--- config.mk ---
export PLATFORM = asap7
export DESIGN_NAME = call_stack_lifo
export DESIGN_NICKNAME = d
export VERILOG_FILES = /design/src/rtl/call_stack_lifo.sv
export SDC_FILE = /design/constraint.sdc
export NUM_CORES = 1
export LEC_CHECK = 0
export BUFFER_PORTS_ARGS = -buffer_cell BUFx2_ASAP7_75t_R
export CORE_UTILIZATION = 50
export CORNER = WC
export CTS_BUF_LIST = BUFx4_ASAP7_75t_R BUFx8_ASAP7_75t_R BUFx16f_ASAP7_75t_R
export DETAILED_ROUTE_END_ITERATION = 10
export PLACE_DENSITY = 0.8
export SLEW_MARGIN = 20
export SYNTH_ARGS = -nofsm -noshare
export SYNTH_HDL_FRONTEND = slang
export SYNTH_SLANG_ARGS = --single-unit
export TNS_END_PERCENT = 100
--- constraint.sdc ---
# times in ps, capacitances in fF
create_clock -name clk -period 1370 [get_ports clk]
set_input_delay 68.5 -clock clk [delete_from_list [all_inputs] [get_ports clk]]
set_output_delay 68.5 -clock clk [all_outputs]
set_load 10 [all_outputs]
--- src/rtl/call_stack_lifo.sv ---
// Hardware LIFO for PSH/POP with a registered top-of-stack output.
// Optional sticky overflow/underflow flags are enabled by defining STACK_ERR_FLAGS_EN.
module call_stack_lifo #(
  parameter  int WIDTH = 16,
  parameter  int DEPTH = 16,
  localparam int CNT_W = $clog2(DEPTH + 1)
) (
  input  logic             clk,
  input  logic             reset,
  input  logic             pushEn,
  input  logic             popEn,
  input  logic [WIDTH-1:0] din,
  output logic [WIDTH-1:0] dout,
  output logic             stackFull,
  output logic             stackEmpty,
`ifdef STACK_ERR_FLAGS_EN
  output logic             overflow,
  output logic             underflow,
  input  logic             err_clr,
`endif
  output logic [CNT_W-1:0] count
);

  localparam int AW = (DEPTH > 1) ? $clog2(DEPTH) : 1;

  logic [WIDTH-1:0] mem [DEPTH];
  logic [WIDTH-1:0] top_q;
  logic [CNT_W-1:0] cnt_q;
  logic             empty, full;
  logic             do_push, do_pop, do_repl, ovf_evt, unf_evt;
  logic [CNT_W-1:0] cnt_m1, cnt_m2;
  logic [AW-1:0]    wr_idx;

  assign empty  = (cnt_q == '0);
  assign full   = (cnt_q == CNT_W'(DEPTH));
  assign cnt_m1 = cnt_q - CNT_W'(1);
  assign cnt_m2 = cnt_q - CNT_W'(2);

  // Push+pop on a non-empty stack overwrites the top; on an empty stack it is a plain push.
  always_comb begin
    do_repl = pushEn && popEn && !empty;
    do_push = pushEn && (!popEn || empty) && !full;
    do_pop  = popEn && !pushEn && !empty;
    ovf_evt = pushEn && !popEn && full;
    unf_evt = popEn && !pushEn && empty;
    wr_idx  = do_repl ? cnt_m1[AW-1:0] : cnt_q[AW-1:0];
  end

  always_ff @(posedge clk) begin
    if (!reset && (do_push || do_repl))
      mem[wr_idx] <= din;
  end

  // The top is kept in its own register so dout never depends on this cycle's inputs.
  always_ff @(posedge clk) begin
    if (reset) begin
      cnt_q <= '0;
      top_q <= '0;
    end else if (do_push) begin
      cnt_q <= cnt_q + CNT_W'(1);
      top_q <= din;
    end else if (do_repl) begin
      top_q <= din;
    end else if (do_pop) begin
      cnt_q <= cnt_m1;
      top_q <= (cnt_q >= CNT_W'(2)) ? mem[cnt_m2[AW-1:0]] : '0;
    end
  end

`ifdef STACK_ERR_FLAGS_EN
  logic ovf_q, unf_q;

  // Clear first, then set, so a new error in the clear cycle survives.
  always_ff @(posedge clk) begin
    if (reset) begin
      ovf_q <= 1'b0;
      unf_q <= 1'b0;
    end else begin
      if (err_clr) begin
        ovf_q <= 1'b0;
        unf_q <= 1'b0;
      end
      if (ovf_evt) ovf_q <= 1'b1;
      if (unf_evt) unf_q <= 1'b1;
    end
  end

  assign overflow  = ovf_q;
  assign underflow = unf_q;
`else
  logic unused_evt;
  assign unused_evt = ovf_evt ^ unf_evt;
`endif

  assign dout       = top_q;
  assign count      = cnt_q;
  assign stackEmpty = empty;
  assign stackFull  = full;

endmodule
Word-level counts from Yosys, hierarchy flattened
Memory sizes are Yosys's and may differ from the RTL's.
Index checks and enable logic that the tools add are counted.
{"block": "totals", "ramBits": 256, "out_inout_bits": 23, "mem_count": 1, "ff_bits": 21, "word_cells": 37}
{"block": "op_classes", "eq_ne": 2, "n_lt_le_gt_ge": 1, "n_mux": 10, "n_reduce_logical": 18, "addsub": 3}
{"memory": "mem", "depth": 16, "width": 16, "read_ports": 1, "rd_clocked_by_memory_dff": 0, "write_ports": 1, "line_no": "26", "rtl": "logic [WIDTH-1:0] mem [DEPTH];"}
{"op": "$mux 16", "count": 4}
{"op": "$mux 5", "count": 3}
{"op": "$logic_and 1x1->1", "count": 7}
{"op": "$add 5x1->5 const B", "count": 1}
{"op": "$eq 5x5->1 const B", "count": 1}
{"op": "$ge 5x2->1 const B", "count": 1}
{"op": "$logic_not 1->1", "count": 5}
{"op": "$logic_not 5->1", "count": 1}
{"op": "$sub 5x1->5 const B", "count": 1}
{"op": "$mux 4", "count": 1}
{"op": "$sub 4x2->4 const B", "count": 1}
{"op": "$reduce_bool 3->1", "count": 1}
{"op": "$logic_or 1x1->1", "count": 2}
{"op": "$mux 1", "count": 2}
{"op": "$ne 2x2->1 const B", "count": 1}
{"op": "$reduce_and 2->1", "count": 1}
{"op": "$reduce_bool 2->1", "count": 1}

Depth between registers and ports, before layout
Gate-level depths: netlist of run 1.
{"block": "depth", "word_depth": 8, "mapped_depth": 10, "depth_no_buf": 7}

Worst setup path before layout of run 1
OpenSTA, ideal clock, no wires.
{"block": "synth_path", "kind": "flip-flop to flip-flop", "from": "reg cnt_q[1], in the netlist count[1]", "to": "reg top_q[6], in the netlist dout[6]", "path_slack_ps": 865.9, "t_arrival_ps": 495.6, "period_less_slack_ps": 504.1, "stages_incl_launch_ff": 9, "setup_time_ps": 8.5, "cell_sequence": "DFFHQNx1 INVx2 AND2x2 BUFx2 AO33x2 OR3x1 AO221x1 OA211x2 BUFx2"}
{"block": "synth_via", "elab_chain_len": 6}
{"item": "start: declaration", "line_no": "28", "rtl": "logic [CNT_W-1:0] cnt_q;"}
{"item": "start signal: assignment", "line_no": "60", "rtl": "cnt_q <= cnt_q + CNT_W'(1);"}
{"item": "start signal: assignment", "line_no": "65", "rtl": "cnt_q <= cnt_m1;"}
{"item": "$sub 4x2->4", "line_no": "37", "rtl": "assign cnt_m2 = cnt_q - CNT_W'(2);"}
{"item": "$mem_v2 16x16"}
{"item": "$mux 16", "line_no": "66", "rtl": "top_q <= (cnt_q >= CNT_W'(2)) ? mem[cnt_m2[AW-1:0]] : '0;"}
{"item": "$mux 16", "line_no": "64", "rtl": "end else if (do_pop) begin"}
{"item": "$mux 16", "line_no": "62", "rtl": "end else if (do_repl) begin"}
{"item": "$mux 16", "line_no": "59", "rtl": "end else if (do_push) begin"}
{"item": "end signal: assignment", "line_no": "61", "rtl": "top_q <= din;"}
{"item": "end signal: assignment", "line_no": "63", "rtl": "top_q <= din;"}
{"item": "end signal: assignment", "line_no": "66"}
{"item": "end: declaration", "line_no": "27", "rtl": "logic [WIDTH-1:0] top_q;"}
Parallel ways exist; a longest one is shown, timed or not. The select of a mux whose other input is x is not followed.
A chain may end at the register's enable or synchronous reset.

Worst setup path in the final report of run 1
{"block": "layout_path", "from": "reg cnt_q[0], in the netlist count[0]", "to": "out count[0]"}
{"item": "end: declaration", "line_no": "21", "rtl": "output logic [CNT_W-1:0] count"}
No word-level cell between the ends.

==> flow_summary.json, run 1 <==
{
  "outcome": "finished clean",
  "vdd.ir_drop.worst_uv": 1379,
  "clk_latency_ps": 142,
  "syn_nets": 1526,
  "first_pass_iters": 4,
  "async_reset_ff_frac": 0,
  "wl_m2_mm": 1.566,
  "stdcell_area_um2": 201.9,
  "finalCritPeriodShare": 0.5696,
  "numCtsBuffers": 35,
  "crit_fanout": 62,
  "hpwl_mm": 2.519,
  "crit_buf_inv": 3,
  "n_fill_cell": 1800,
  "clockBufferDepth": 3,
  "cap_violations": 0,
  "syn2layout_area_growth_pct": 4.190,
  "ys.flop_type": "DFFHQNx1",
  "grt_overflow_total": 0,
  "cp-start-kind": "register",
  "hold_viol": 0,
  "pre_cts_slack_ps": 622.2,
  "postCtsSetupBuffers": 0,
  "p_leak_nw": 2482,
  "yosysSeqAreaShare": 0.4168,
  "synth_common_cells": "NAND2x1, DFFHQNx1, OA21x2, AO21x1, OA211x2",
  "clock_tree.root_cell": "BUFx4",
  "setup_viol": 0,
  "cts_tree": "done",
  "hp-start": "din[2]",
  "power_density_mw_per_mm2": 3883,
  "regToRegStartpoint": "count[0]",
  "cpMaxStageDelayCell": "DFFHQNx3",
  "drive_gt1_frac": 0.3185,
  "critPathArrivalTime_ps": 712,
  "cp_cell_sequence": "INVx6 -> BUFx5 -> BUFx2",
  "dr_wl_m3_mm": 1.881,
  "routabilityCongestion": 0.5934,
  "vias": 13250,
  "final_max_slew_viol_count": 0,
  "coreArea_um2": 382.1,
  "crit_path_max_incr_delay_ps": 181,
  "grt_max_degree": 74,
  "m4WireLength_um": 531,
  "synth_most_common_cell": "NAND2x1",
  "grt_pass1_wl_mm": 6.260,
  "die_w_um": 21.69,
  "io_buffers": 42,
  "wl_mm": 4.059,
  "final-seq-area_um2": 80.82,
  "critPathTopFamily": "buffers and inverters",
  "boundaryPins": 43,
  "avgViaCountPerCell": 8.010,
  "core.rowCount": 72,
  "drt_iter0_markers": 342,
  "drc": 0,
  "fin_nets": 1508,
  "relSlewSlack": 0.2331,
  "postPlaceCellArea_um2": 190.7,
  "synth_area_um2": 193.8,
  "ys_ff_latch": 277,
  "grt_pass1_vias": 11820,
  "num_antenna_cells": 0,
  "multiInputGateArea_um2": 95.94,
  "min_period_ps": 780.3,
  "setup_ws_ps": 589.7,
  "netlist.area_leader.share": 0.4168,
  "min_path_type": "in2reg",
  "required_ps": 1302,
  "rsz0062_at_grt": "false",
  "clkTransAtPathRegs_ps": 22,
  "syn_avg_cell_area_um2": 0.1287,
  "tightest_slew_ps": 245.4,
  "start_util": 0.5072,
  "synth_top_area_cell": "DFFHQNx1",
  "crit_path_end_kind": "primary output",
  "yosys_warnings": 1,
  "die_area_um2": 470.4,
  "path_class": "reg2out",
  "wl_per_cell_um": 2.454,
  "cts_sinks": 277,
  "grt_usage": 0.1017,
  "fin_skew_ps": 10.48,
  "tns_ps": 0,
  "die-height_um": 21.69,
  "synth_area_leaders": "DFFHQNx1, NAND2x1, OA21x2, AO21x1, OA211x2",
  "critPathLaunch": "count[0]",
  "fmax_ghz": 1.282,
  "antenna_left": 0,
  "synth_cells": 1506,
  "ys_types": 36,
  "h-tree-depth": 2
}
metrics by stage:
| stage | util | std cells | power, mW | hold slack [ps] |
|---|---|---|---|---|
| after global placement | 0.4976 | 1571 | 0.6213 | 95.77 |
| after global routing | 0.5285 | 1654 | 0.8063 | 0.2030 |
| after floorplan | - | 1506 | 0.5987 | 59.82 |
| after detailed placement | 0.4991 | 1575 | 0.6245 | 95.65 |
| after CTS | 0.5241 | 1643 | 0.7808 | 0.2339 |
| final | 0.5285 | 1654 | 0.7840 | 6.433 |
path summary, 6_finish.rpt:
path                       to  slack [ps]  depth (start not counted)
hold / removal     mem[15][2]           6                          2
setup / recovery     count[0]         590                          3
setup reg to reg   mem[1][14]         599                          7
hold reg to reg   mem[10][14]          96                          2
cells in the final DEF, fill, tap and decap left out, types with 2 or more instances in the layout:
cell type	instances
NAND2x1	310
DFFHQNx1	275
OA21x2	152
AO21x1	137
OA211x2	102
INVx1	100
NOR2x1	92
BUFx2	69
AND2x2	48
BUFx8	39
AOI21x1	19
AND3x1	15
OR4x1	15
AND4x1	14
BUFx4	14
OR5x1	11
AO33x2	11
OR3x1	10
AO221x1	10
AO32x1	10
XNOR2x2	7
BUFx10	6
INVx2	5
OR2x2	5
AND4x2	4
BUFx6f	4
NAND3x1	3
OAI21x1	3
INVx4	2
AOI221x1	2
INVx3	2
BUFx4f	2
BUFx5	2
layout make-up:
class / count / share of cell area
Multi-Input combinational cell: 986 / 0.4751
Sequential cell: 277 / 0.4002
Clock buffer: 54 / 0.04245
Timing Repair Buffer: 83 / 0.03617
Inverter: 105 / 0.02368
Tap cell: 144 / 0.02079
Clock inverter: 5 / 0.001588
flip-flops by register name, indices dropped and copies added (netlist names):
register,count
mem,256
count,5
dout,16
per-layer routing:
layer | part of all wire | GRT usage
M2 | 0.39 | 0.2529
M3 | 0.46 | 0.1984
M4 | 0.13 | 0.02762
M5 | 0.020 | 0.01701
M6 | 0 | 0
M7 | 0 | 0
kinds of logic after synthesis:
kind of cell    Yosys count  synth area share
xor+xnor                  7          0.005793
flops                   277            0.4168
simple gates            531            0.2473
buf+inv                 243           0.08824
compound gates          448            0.2419
timing repair:
item / CTS / global route
resized for setup: 0 / 0
hold buffers: 9 / 3
hold endpoints to repair: 40 / 15
worst reg2reg max path, stage by stage (launching register included):
cell	delay [ps]
DFFHQNx3	169
BUFx5	158
AND2x2	84
AOI21x1	22
OR4x1	125
BUFx2	104
NAND2x1	50
OA21x2	37
report_power, final:
part           switching [mW]  internal [mW]
Clock                  0.0661         0.0936
Sequential             0.0484          0.305
Combinational           0.129          0.139
Note: power is estimated with default switching activity, not from simulation.
==> run 2: changes to the inputs <==
clock period = 735 ps   (was 1370 ps; I/O delays follow)
==> run 2 against run 1 <==
Against the previous run: critical path depth increased by 4; combinational power increased by 88%; via count increased by 2.5%; clock power increased by 82%; first-iteration DRC count increased by 6.7%; die area unchanged; clock skew increased by 0.36 ps; setup slack got worse by 490 ps; largest cell class unchanged.
==> flow_summary.json, run 2 (synthesized netlist as in run 1, its figures left out) <==
{
  "setup_viol": 0,
  "hold_viol": 0,
  "cts_tree": "done",
  "largest_reg_flops": 256,
  "tns_ps": 0,
  "grt_pass1_wl_mm": 6.426,
  "min_period_ps": 639.3,
  "wl_mm": 4.287,
  "die_area_um2": 470.4,
  "reg2reg_slack_ps": 96,
  "boundaryPins": 43,
  "final-seq-area_um2": 80.82,
  "rsz0062_at_grt": "false",
  "clock_tree.root_cell": "BUFx4",
  "avgViaCountPerCell": 7.968,
  "final_max_slew_viol_count": 0,
  "m2_usage": 0.2707,
  "num_antenna_cells": 0,
  "die_w_um": 21.69,
  "drc": 0,
  "drt_iter0_markers": 365,
  "relSlewSlack": 0.2387,
  "grt_pass1_vias": 11680,
  "clk_latency_ps": 141,
  "fin_cells": 1705,
  "cts_sinks": 277,
  "grt.busiest_layer": "M2",
  "clockBufferDepth": 3,
  "cap_violations": 0,
  "fmax_ghz": 1.564,
  "h-tree-depth": 2,
  "dpl.cell_count": 1589,
  "postCtsSetupBuffers": 0,
  "routabilityCongestion": 0.5784,
  "fin_skew_ps": 10.84,
  "p_leak_nw": 2517,
  "coreArea_um2": 382.1,
  "multiInputGateArea_um2": 95.94,
  "die-height_um": 21.69,
  "core.rowCount": 72,
  "power_density_mw_per_mm2": 7107,
  "crit_path_end_kind": "register",
  "globalRoutem4Util": 0.02738,
  "grt_max_degree": 51,
  "start_util": 0.5072,
  "fin_nets": 1561,
  "io_buffers": 42,
  "vdd.ir_drop.worst_uv": 2309,
  "critPathArrivalTime_ps": 753,
  "hpwl_mm": 2.588,
  "antenna_left": 0,
  "finalCritPeriodShare": 0.8698,
  "drive_gt1_frac": 0.3408,
  "first_pass_iters": 4,
  "use_m3": 0.2033,
  "vias": 13590,
  "layout_commonest_cell": "NAND2x1",
  "n_fill_cell": 1814,
  "tightest_slew_ps": 243.6,
  "clkTransAtPathRegs_ps": 23,
  "wl_per_cell_um": 2.514,
  "numCtsBuffers": 35,
  "regMostFlops": "mem",
  "cp-start-kind": "register",
  "min_path_type": "in2reg",
  "grt_overflow_total": 0,
  "layout_common_cells": "NAND2x1, DFFHQNx1, OA21x2",
  "outcome": "finished clean",
  "crit_fanout": 32,
  "postCtsHoldBufs": 53,
  "grt_usage": 0.1059,
  "path_class": "reg2reg",
  "syn2layout_area_growth_pct": 5.793,
  "required_ps": 849,
  "ctsResizeCount": 0
}
-- run 2: cell types whose count changed in the layout (fill, tap and decap cells not counted), moves of 3 or more --
cell,change
INVx2,-3
BUFx2,+56
BUFx8,-4
BUFx4,+6
-- run 2: layer usage --
layer  up-vias  wire [µm]
M7           -          0
M6           0          0
M5           4         62
M4          84        618
M3        1019       1981
M2        7355       1624
M1        5123          -
-- run 2: final timing paths --
check	startpoint	to	cells after the start
max	count[1]	mem[11][14]	7
min	din[12]	mem[5][12]	5
max reg2reg	count[1]	mem[11][14]	7
min reg2reg	mem[10][6]	mem[10][6]	2
-- run 2: metrics by stage --
stage                     instance area, µm²  power [mW]  hold slack, ps  utilization  setup WS (ps)
after CTS                              204.3       1.451          0.3547       0.5348          106.1
after global placement                 191.5       1.157           65.70       0.5012          121.8
after floorplan                        193.8       1.114           28.07            -          230.9
after global routing                   205.0       1.497           5.736       0.5366          85.41
final                                  205.0       1.457           13.98       0.5366          95.70
after detailed placement               191.9       1.163           66.46       0.5023          112.5
-- run 2: area by class of cell --
cell class,instances,area share
inverter,105,0.02332
sequential,277,0.3942
tap,144,0.02048
clock inverter,1,0.0003555
clock buffer,56,0.04139
multi-input combinational,986,0.4679
timing repair buffer,136,0.05241
-- run 2: worst max-delay path, stage by stage, from the launching register on --
cell and delay (ps):
DFFHQNx2 135, AND3x1 61, AND3x1 52, XNOR2x2 102, OR4x1 69, BUFx2 101, NAND2x1 43, OA21x2 39
-- run 2: power breakdown --
group	leakage, nW	internal [mW]	total (mW)	switching [mW]
registers	882	0.569	0.658	0.0879
logic	1480	0.263	0.507	0.243
clock network	157	0.170	0.292	0.121
total	2520	1.00	1.46	0.452
